## src/rtl/para_to_serial_hs_pkg.sv

```systemverilog
// Shared definitions for the parallel-to-serial link converter.
package ser_pkg;

  // Legacy-compatible state codes, also exposed as a typed enum.
  localparam logic [0:0] ST_IDLE  = 1'b0;
  localparam logic [0:0] ST_SHIFT = 1'b1;

  typedef enum logic [0:0] {
    IDLE  = ST_IDLE,
    SHIFT = ST_SHIFT
  } ser_state_t;

  // Width of the bit counter for a word of data_w bits.
  function automatic int ser_cnt_w(input int data_w);
    return $clog2(data_w);
  endfunction

endpackage

```

## src/rtl/para_to_serial_hs_if.sv

```systemverilog
// Parallel word handshake between the encoder datapath and the serializer.
interface para_to_serial_hs_if #(
  parameter int DATA_W = 10
) ();

  logic [DATA_W-1:0] in_data;
  logic              in_valid;
  logic              in_ready;

  // Word source (encoder side).
  modport master (
    output in_data,
    output in_valid,
    input  in_ready
  );

  // Word sink (serializer side).
  modport slave (
    input  in_data,
    input  in_valid,
    output in_ready
  );

endinterface

```

## src/rtl/para_to_serial_hs.sv

```systemverilog
// Parallel-to-serial converter with a one-word holding buffer so that
// consecutive words stream with no gap bit. MSB- or LSB-first, bit-rate
// strobe, framing, idle level and underrun reporting on the link side.
module para_to_serial_hs
  import ser_pkg::*;
#(
  parameter int   DATA_W    = 10,
  parameter bit   MSB_FIRST = 1'b1,
  parameter logic IDLE_BIT  = 1'b0
) (
  input  logic                 clk,
  input  logic                 rst,
  input  logic                 bit_en,
  para_to_serial_hs_if.slave   up,
  output logic                 serial_out,
  output logic                 serial_valid,
  output logic                 frame_start,
  output logic                 underrun
);

  localparam int               CNT_W = ser_cnt_w(DATA_W);
  localparam logic [CNT_W-1:0] LAST  = CNT_W'(DATA_W - 1);

  logic [DATA_W-1:0] hold;
  logic              hold_full;
  logic [DATA_W-1:0] sr;
  logic [DATA_W-1:0] sr_shifted;
  logic [CNT_W-1:0]  cnt;
  ser_state_t        state;
  logic              underrun_r;

  logic              accept;
  logic              last_bit;
  logic              load_sr;

  // Accept needs an empty buffer, unload needs a full one, so they never coincide.
  assign up.in_ready = !hold_full && !rst;
  assign accept      = up.in_valid && !hold_full && !rst;
  assign last_bit    = (cnt == LAST);
  assign load_sr     = bit_en && hold_full && ((state == IDLE) || last_bit);

  // Next shift-register contents; the vacated position is filled with 0.
  always_comb begin
    sr_shifted = '0;
    if (MSB_FIRST) begin
      sr_shifted = {sr[DATA_W-2:0], 1'b0};
    end else begin
      sr_shifted = {1'b0, sr[DATA_W-1:1]};
    end
  end

  // Holding buffer: filled on accept, emptied when the shifter takes the word.
  always_ff @(posedge clk) begin
    if (rst) begin
      hold      <= '0;
      hold_full <= 1'b0;
    end else if (accept) begin
      hold      <= up.in_data;
      hold_full <= 1'b1;
    end else if (load_sr) begin
      hold_full <= 1'b0;
    end
  end

  // Shifter and state: advance only on bit strobes, reload gaplessly on the last bit.
  always_ff @(posedge clk) begin
    if (rst) begin
      sr    <= '0;
      cnt   <= '0;
      state <= IDLE;
    end else if (bit_en) begin
      if (load_sr) begin
        sr    <= hold;
        cnt   <= '0;
        state <= SHIFT;
      end else if (state == SHIFT) begin
        if (!last_bit) begin
          cnt <= cnt + CNT_W'(1);
          sr  <= sr_shifted;
        end else begin
          state <= IDLE;
        end
      end
    end
  end

  // Underrun: a word finished and nothing was waiting to follow it.
  always_ff @(posedge clk) begin
    if (rst) begin
      underrun_r <= 1'b0;
    end else begin
      underrun_r <= bit_en && (state == SHIFT) && last_bit && !hold_full;
    end
  end

  // Link-side outputs, driven only from registers and forced quiet under reset.
  always_comb begin
    serial_out   = IDLE_BIT;
    serial_valid = 1'b0;
    frame_start  = 1'b0;
    underrun     = 1'b0;
    if (!rst) begin
      underrun = underrun_r;
      if (state == SHIFT) begin
        serial_out   = MSB_FIRST ? sr[DATA_W-1] : sr[0];
        serial_valid = 1'b1;
        frame_start  = (cnt == '0);
      end
    end
  end

endmodule

```

## src/flat_wrapper.sv

```systemverilog
// flat-port wrapper written by rule: the top's interface ports become plain ports
module para_to_serial_hs_flat import ser_pkg::*;
#(
  parameter int   DATA_W    = 10,
  parameter bit   MSB_FIRST = 1'b1,
  parameter logic IDLE_BIT  = 1'b0
)
  (clk, rst, bit_en, serial_out, serial_valid, frame_start, underrun, up_in_data, up_in_valid, up_in_ready);
  para_to_serial_hs_if #(.DATA_W(DATA_W)) up_i ();
  input  logic clk;
  input  logic rst;
  input  logic bit_en;
  output logic serial_out;
  output logic serial_valid;
  output logic frame_start;
  output logic underrun;
  input wire logic [$bits(up_i.in_data)-1:0] up_in_data;
  input wire logic [$bits(up_i.in_valid)-1:0] up_in_valid;
  output wire logic [$bits(up_i.in_ready)-1:0] up_in_ready;
  assign up_i.in_data = up_in_data;
  assign up_i.in_valid = up_in_valid;
  assign up_in_ready = up_i.in_ready;
  para_to_serial_hs #(.DATA_W(DATA_W), .MSB_FIRST(MSB_FIRST), .IDLE_BIT(IDLE_BIT)) u_core (.clk(clk), .rst(rst), .bit_en(bit_en), .up(up_i), .serial_out(serial_out), .serial_valid(serial_valid), .frame_start(frame_start), .underrun(underrun));
endmodule
```

## config.mk

```make
export PLATFORM = ihp-sg13g2
export DESIGN_NAME = para_to_serial_hs_flat
export DESIGN_NICKNAME = d
export VERILOG_FILES = /design/src/rtl/para_to_serial_hs_pkg.sv /design/src/rtl/para_to_serial_hs_if.sv /design/src/rtl/para_to_serial_hs.sv /design/src/flat_wrapper.sv
export SDC_FILE = /design/constraint.sdc
export NUM_CORES = 1
export LEC_CHECK = 0
export BUFFER_PORTS_ARGS = -buffer_cell sg13g2_buf_2
export CORE_MARGIN = 24
export CORE_UTILIZATION = 30
export DETAILED_ROUTE_END_ITERATION = 16
export GPL_TIMING_DRIVEN = 0
export HOLD_SLACK_MARGIN = 0.03
export PLACE_DENSITY = 0.52
export SLEW_MARGIN = 20
export SYNTH_ARGS = -nofsm -noshare
export SYNTH_HDL_FRONTEND = slang
export SYNTH_SLANG_ARGS = --single-unit
export TNS_END_PERCENT = 100
```

## constraint.sdc

```tcl
create_clock -name clk -period 1.2 [get_ports clk]
set_clock_uncertainty 0.05 [all_clocks]
set_input_delay 0.24 -clock clk [delete_from_list [all_inputs] [get_ports clk]]
set_output_delay 0.24 -clock clk [all_outputs]
set_load 0.01 [all_outputs]
```

== After elaboration in Yosys (flattened, before gate mapping) ==
Index checks and enable logic that the tools add are counted.

* Input port bits: 14
* Latch bits: 0
* Memories kept: 0
* Register bits: 27
* Memory bits (writable): 0
* Output and inout bits: 5
* Logic and storage cells: 43
* Bits in read-only memories: 0

* Shift-type cells: 0
* Multipliers: 0
* Bitwise gates (word level): 1
* Muxes and demuxes: 18
* Eq/ne operators: 2
* Add/subtract/negate cells: 1
* Reduce and logical (&&, ||, !) cells: 15
* Div/mod/pow operators: 0
* Order comparisons: 0

{| class="wikitable"
|+ Operator list
! kind !! count
|-
| 10-bit two-way mux || 3
|-
| 1-bit two-way mux || 12
|-
| 4-bit two-way mux || 3
|-
| 1-bit logical AND || 8
|-
| 4-bit by 1-bit adder with 4-bit output, second input constant || 1
|-
| 4-bit equality test, second input constant || 1
|-
| 4-bit zero test || 1
|-
| 2-bit nonzero test || 2
|-
| 3-bit AND reduction || 1
|-
| 1-bit zero test || 2
|-
| 2-bit != test, second input constant || 1
|-
| 1-bit logical OR || 1
|-
| 1-bit inverter || 1
|}

== Logic depth before layout (Yosys ltp) ==
Gate-level depths: netlist of run 1.

* Word-level depth: 5
* Depth in mapped cells: 6
* Mapped depth without buffers: 4

== Least setup slack after synthesis of run 1 ==
Ideal clock, no wire load.

* Kind: input-to-reg
* Start: input port rst
* End: register u_core.sr[8]
* Stages on the path: 6
* Setup slack: 0.258 ns
* Library setup time: 0.127 ns
* Buffers on the path: 2
* Data required time: 1.023 ns
* Arrival: 0.764 ns
* Cell sequence: buf_8 > nor2b_2 > buf_8 > nand3_1 > mux2_1 > o21ai_1

{| class="wikitable"
|+ RTL lines
! what !! line !! source
|-
| start, declared || flat_wrapper.sv:11 || <nowiki>input logic rst;</nowiki>
|-
| end signal, assigned || para_to_serial_hs.sv:73 || <nowiki>sr <= hold;</nowiki>
|-
| end signal, assigned || para_to_serial_hs.sv:79 || <nowiki>sr <= sr_shifted;</nowiki>
|-
| end, declared || para_to_serial_hs.sv:26 || <nowiki>logic [DATA_W-1:0] sr;</nowiki>
|}

== Worst setup path after layout of run 1 ==
* Start: register u_core.cnt[0]
* End: register u_core.sr[5]

* Cells in the longest elaborated chain, start to end: 5
* Elaborated cells on any way between the ends: 7
* Classes of those cells: eq/ne (2); mux (1); reduce/logical (4)

{| class="wikitable"
|+ RTL lines
! what !! line !! source
|-
| start, declared || para_to_serial_hs.sv:28 || <nowiki>logic [CNT_W-1:0] cnt;</nowiki>
|-
| start signal, assigned || para_to_serial_hs.sv:78 || <nowiki>cnt <= cnt + CNT_W'(1);</nowiki>
|-
| 4-bit equality test * || para_to_serial_hs.sv:39 || <nowiki>assign last_bit = (cnt == LAST);</nowiki>
|-
| 1-bit logical OR || para_to_serial_hs.sv:40 || <nowiki>assign load_sr = bit_en && hold_full && ((state == IDLE) || last_bit);</nowiki>
|-
| 1-bit logical AND || para_to_serial_hs.sv:40 ||
|-
| 2-bit != test (no source line) or 2-bit nonzero test (tied branches) || n/a ||
|-
| 3-bit AND reduction (no source line) || n/a ||
|}

Every way passes the cells marked *; elsewhere a longest branch is shown, timed or not.
A chain may end at the register's enable or synchronous reset.

==> run_results.csv, run 1 <==
group,metric,value,unit
worst_setup_path,max_stage_delay,230,ps
synth,syn_area_per_cell,17.99,um2
route,vias_per_cell,5.189,
grt,grt_max_degree,9,
final_layout,antennaDiodeCount,0,
clocking,cts_buffer_depth,2,
synth,mappedNetlistArea,0.002609,mm2
floorplan,fp.coreArea,0.008448,mm2
timing,worst_slack,75.10,ps
timing,fin_crit_sh,0.9374,
synth,yosysMostFrequentCell,"dfrbpq_1",
timing,min_period,1125,ps
pwr,power,1.795,mW
route,wl_metal4,9,um
synth,ys.warnings.count,1,
timing,max_slew.worst_pin.slew,184.2,ps
timing,drv_fanout,0,
job,cap_violations,0,
worst_setup_path,r2r_setup_slack,80,ps
route,wl_per_cell,22.07,um
clocking,cts.root.buffer_cell,"buf_4",
clocking,clk_pin_slew_worst_paths,50,ps
clocking,cts_htree_levels,2,
final_layout,fin_util,0.3666,
placed_design,dp.cells,195,
route,first_pass_iters,4,
timing,hold_ws,177.2,ps
synth,synth_area_leaders,"dfrbpq_1 51%, mux2_1 15%, nor2b_1 4.5%",
outcome,status,"finished clean",
final_layout,instances_no_fill,201,
route,drc,0,
clocking,cts_sinks,27,
clocking,clk_latency,200,ps
clocking,cts_tree,"built",
worst_setup_path,r2r_end,"u_core.sr[5]$_SDFFE_PP0P_",
synth,netlist_instances,145,
timing,slew_viol_final,0,
worst_setup_path,critPathLaunch,"u_core.cnt[0]$_SDFFE_PP0P_",
pwr,max-vdd-ir-drop,2.415,mV
worst_setup_path,r2r_start,"u_core.cnt[0]$_SDFFE_PP0P_",
timing,max-slew-margin-rel,0.9266,
final_layout,syn_to_final_growth,18.71,%
route,metal3_length,2.060,mm
timing,final_hold_viol_count,0,
worst_setup_path,path_max_fanout,8,
worst_setup_path,cp_cell_sequence,"and2_1 > a21oi_2 > buf_4 > buf_4 > mux2_1 > o21ai_1",
worst_setup_path,cp_common_cell,"buf_4",
floorplan,io_pins,19,
worst_setup_path,cp-endpoint,"u_core.sr[5]$_SDFFE_PP0P_",
worst_setup_path,endpoint_kind,"register",
placed_design,post-place-ws,-101.4,ps
synth,synth-main-ff-cell,"dfrbpq_1",
clocking,hold_buffers,0,
worst_setup_path,start_kind,"register",
synth,yosys.area.top_type,"dfrbpq_1",
floorplan,rows,24,
grt,grt_overflow,0,
route,drt.antenna.violating_nets,0,
pwr,p_per_area,579.4,mW/mm2
min_path,hold_class,"primary input to register",
final_layout,drive_above_1_share,0.1891,
timing,setup_viol,0,
timing,grt_setup_unrepaired,"no",
route,vias,1043,
clocking,cts.repair.resized,2,
route,drtIter0Drc,37,
worst_setup_path,reg2reg_depth,6,
synth,yosysSeqAreaShare,0.5070,
grt,antenna_found_initial,0,
worst_setup_path,cp_slowest_cell,"dfrbpq_1",
timing,max_clock_freq,889.0,MHz
synth,ys_ff_latch,27,
floorplan,die_h,141.3,um
route,drt-total-wl,4.437,mm
grt,grt_pass1_vias,1129,
placed_design,gp_congestion,0.4713,
worst_setup_path,crit_type,"register to register",
timing,setup_tns,0,ps
clocking,post-cts-setup-buffers,0,
floorplan,tapCellCount,0,
final_layout,design_area,0.003097,mm2
route,metal2_length,2.367,mm
grt,track_usage,0.03228,
clocking,cts_buffers,5,
floorplan,start_util,0.3088,
floorplan,die_w,141.3,um
final_layout,nets,216,
worst_setup_path,crit_arrival,1150,ps
worst_setup_path,crit_required,1220,ps
placed_design,dpl_cell_area,0.003003,mm2
synth,netlist.area_leader.share,0.5070,
synth,synth_common_cells,"27 x dfrbpq_1, 21 x mux2_1, 15 x nand2_1",
placed_design,hpwl,3.488,mm
pwr,total_leakage_power,341.2,nW
placed_design,place.port_buffers,17,
floorplan,fp.dieArea,0.01995,mm2
grt,grt_pass1_wl,7.034,mm
synth,yosysUniqueCellTypes,27,
registers in the layout (all words and copies together) (netlist names):
register,cells
u_core.cnt,4
u_core.hold,10
u_core.hold_full,1
u_core.sr,10
u_core.state,1
u_core.underrun_r,1
logic make-up after synthesis:
kind of cell | count (synthesis) | synth area share
simple gates | 57 | 0.1885
flops | 27 | 0.5070
mux | 21 | 0.1460
compound gates | 18 | 0.07508
buf+inv | 20 | 0.07511
xor+xnor | 1 | 0.005563
other cells | 1 | 0.002782
worst max-delay path: cells and delay by family (launching register included):
family	cells	cell delay, ps
multiplexers	1	180
buffers and inverters	2	260
AND/OR/NAND/NOR	1	130
flip-flops	1	230
AO/OA/AOI/OAI	2	150
layout by cell type, fill, tap and decap left out, types with 2 or more instances in the layout:
cell type / Yosys / final
nor2_2: 1 / 2
a221oi_1: 3 / 3
nand3_1: 9 / 9
nor2_1: 6 / 5
buf_4: 2 / 8
nor3_1: 5 / 5
buf_8: 3 / 3
inv_1: 10 / 10
dfrbpq_1: 27 / 26
a21o_1: 2 / 2
nand2_1: 15 / 15
tiehi: 1 / 27
mux2_1: 21 / 21
buf_2: 3 / 21
a22oi_1: 2 / 2
nor2b_1: 13 / 13
and2_1: 3 / 3
o21ai_1: 9 / 9
buf_1: 2 / 7
area by class of cell:
type / count / area [um2]
clock buffers: 5 / 72.58
plain buffers: 10 / 141.5
inverters: 10 / 56.25
fillers: 567 / 5351
multi-input cells: 97 / 1087
flip-flops and latches: 27 / 1325
clock inverters: 1 / 5.443
tie cells: 27 / 196.0
repair buffers: 24 / 214.1
metal layers:
| layer | track usage | part of all wire |
|---|---|---|
| Metal4 | 0 | 0.0020 |
| Metal3 | 0.05500 | 0.46 |
| Metal5 | 0 | 0 |
| Metal2 | 0.07640 | 0.53 |
how the worst min path moves through the flow:
stage,from,end,cells past startpoint
floorplan,u_core.sr[7]$_SDFFE_PP0P_,u_core.sr[7]$_SDFFE_PP0P_,2
global placement,u_core.sr[7]$_SDFFE_PP0P_,u_core.sr[7]$_SDFFE_PP0P_,2
detailed placement,u_core.sr[8]$_SDFFE_PP0P_,u_core.sr[8]$_SDFFE_PP0P_,2
CTS,up_in_data[1],u_core.hold[1]$_SDFFE_PP0P_,2
global route,up_in_data[1],u_core.hold[1]$_SDFFE_PP0P_,2
finish,up_in_valid,u_core.hold_full$_SDFFE_PP0P_,3
report_power, final:
part           switching [mW]  total (mW)  internal [mW]
Combinational          0.0798       0.167         0.0874
Sequential             0.0138        1.28           1.26
Clock                   0.193       0.351          0.157
Total                   0.287        1.79           1.51
Power figures use the tool's default switching activity.
==> inputs of run 2 (changes only) <==
- ABC_CLOCK_PERIOD_IN_PS: default -> 1200
- RECOVER_POWER: default -> 25
- REMOVE_ABC_BUFFERS: default -> 1
==> run 2 against run 1 <==
  * Hold slack improved by 3.2 ps
  * Non-clock buffer count decreased by 1
  * Die area unchanged
  * Register-to-register slack improved by 20 ps
  * First-iteration DRC count increased by 27%
  * Core utilization increased by 0.19 points
  * Clock power about the same
  * Clock-buffer cell count unchanged
==> run_results.csv, run 2 (same netlist as run 1, synthesis figures left out) <==
group,metric,value,unit
worst_setup_path,reg2reg_depth,5,
outcome,status,"finished clean",
timing,max_clock_freq,873.9,MHz
worst_setup_path,r2r_start,"u_core.cnt[0]$_SDFFE_PP0P_",
worst_setup_path,r2r_end,"u_core.sr[6]$_SDFFE_PP0P_",
floorplan,fp.coreArea,0.008448,mm2
route,drc,0,
min_path,worstHoldEndpoint,"u_core.hold[4]$_SDFFE_PP0P_",
final_layout,final_common_cell,"tiehi",
worst_setup_path,crit_arrival,1170,ps
clocking,cts_buffer_depth,2,
worst_setup_path,start_kind,"primary input",
floorplan,fp.dieArea,0.01995,mm2
floorplan,die_w,141.3,um
placed_design,hpwl,3.353,mm
placed_design,gp_congestion,0.4628,
min_path,hold_depth,2,
pwr,p_per_area,577.3,mW/mm2
grt,antenna_found_initial,0,
pwr,total_leakage_power,343.2,nW
placed_design,place.port_buffers,18,
worst_setup_path,crit_required,1220,ps
route,drt.antenna.violating_nets,0,
timing,setup_viol,0,
worst_setup_path,cp_cell_sequence,"buf_2 > buf_8 > buf_4 > buf_4 > nor2b_2 > buf_8 > buf_2 > nand3_1 > mux2_1 > o21ai_1",
route,drt-total-wl,4.286,mm
clocking,cts_buffers,5,
timing,max-slew-margin-rel,0.9437,
timing,hold_ws,180.4,ps
final_layout,fill_cells,556,
timing,final_hold_viol_count,0,
timing,slew_viol_final,0,
floorplan,io_pins,19,
worst_setup_path,r2r_setup_slack,100,ps
final_layout,drive_above_1_share,0.2100,
final_layout,design_area,0.003114,mm2
worst_setup_path,crit_type,"primary input to register",
clocking,clk_latency,200,ps
clocking,cts_tree,"built",
grt,grt_overflow,0,
grt,grt_pass1_vias,1118,
final_layout,syn_to_final_growth,19.33,%
pwr,max-vdd-ir-drop,3.078,mV
placed_design,dpl_cell_area,0.002899,mm2
clocking,cts_htree_levels,2,
worst_setup_path,cp_num_buf_inv,6,
pwr,power,1.797,mW
worst_setup_path,cp_slowest_cell,"mux2_1",
route,wl_per_cell,21.43,um
clocking,cts_sinks,27,
route,first_pass_iters,4,
final_layout,reg.largest.list,"u_core.hold (10), u_core.sr (10), u_core.cnt (4)",
route,vias_per_cell,5.135,
route,drtIter0Drc,47,
final_layout,antennaDiodeCount,0,
min_path,hp-start,"up_in_data[4]",
floorplan,die_h,141.3,um
worst_setup_path,endpoint_kind,"register",
floorplan,rows,24,
min_path,hold_class,"primary input to register",
grt,track_usage,0.03116,
floorplan,start_util,0.3088,
grt,grt_pass1_wl,6.746,mm
grt,grt_max_degree,9,
final_layout,mostFrequentLayoutCells,"27 x tiehi, 25 x dfrbpq_1, 21 x mux2_1",
clocking,hold_buffers,0,
final_layout,fin_util,0.3686,
clocking,clk_pin_slew_worst_paths,50,ps
worst_setup_path,max_stage_delay,130,ps
worst_setup_path,cpLargestDelayFamily,"buffers and inverters",
final_layout,nets,215,
timing,drv_fanout,0,
route,vias,1027,
timing,min_period,1144,ps
job,cap_violations,0,
timing,setup_tns,0,ps
clocking,cts.root.buffer_cell,"buf_4",
floorplan,tapCellCount,0,
timing,fin_crit_sh,0.9536,
timing,max_slew.worst_pin.slew,141.3,ps
worst_setup_path,path_max_fanout,8,
-- run 2: metrics by stage --
stage | worst slack [ps] | instances
finish | 55.74 | 200
global route | -4.802 | 200
CTS | 10.28 | 198
detailed placement | -635.5 | 190
global placement | -134.3 | 179
floorplan | 135.0 | 161
-- run 2: final cells by class --
cell class | instances | area [um2] | share of cell area
Clock buffer | 5 | 72.58 | 0.02331
Clock inverter | 1 | 5.443 | 0.001748
Inverter | 10 | 56.25 | 0.01807
Multi-Input combinational cell | 97 | 1094 | 0.3514
Sequential cell | 27 | 1326 | 0.4260
Tie cell | 27 | 196.0 | 0.06294
Timing Repair Buffer | 33 | 362.9 | 0.1166
-- run 2: where the power goes --
| group | total [mW] | switching, mW | internal (mW) |
|---|---|---|---|
| Sequential | 1.28 | 0.0152 | 1.26 |
| Clock | 0.349 | 0.192 | 0.157 |
| Combinational | 0.169 | 0.0791 | 0.0900 |
-- run 2: repair_timing --
item,in CTS,in global routing
setup buffers,2,2
setup endpoints to repair,22,15
pin swaps,1,1
gates resized for setup,18,8
-- run 2: how the worst max path moves through the flow --
stage                                  startpoint                     endpoint  slack, ps  cells after the start
finish                                        rst    u_core.sr[4]$_SDFFE_PP0P_         60                     10
detailed placement                            rst    u_core.sr[9]$_SDFFE_PP0P_       -640                     10
floorplan           u_core.hold_full$_SDFFE_PP0P_  u_core.hold[0]$_SDFFE_PP0P_        130                      3
global placement                              rst  u_core.hold[4]$_SDFFE_PP0P_       -130                      4
CTS                 u_core.hold_full$_SDFFE_PP0P_                  up_in_ready         10                      4
global route                                  rst    u_core.sr[5]$_SDFFE_PP0P_         -5                     10
-- run 2: worst reg2reg max path: stages (launching register included) --
cell      delay [ps]
dfrbpq_2         220
and2_1           110
a21oi_2           90
buf_4            140
mux2_1           180
a221oi_1         150
-- run 2: metal layers --
layer,wire length [um],vias to the layer above,GRT usage
Metal4,6,0,0
Metal2,2403,434,0.07757
Metal3,1876,2,0.05018
Metal1,-,591,-
Metal5,0,-,0
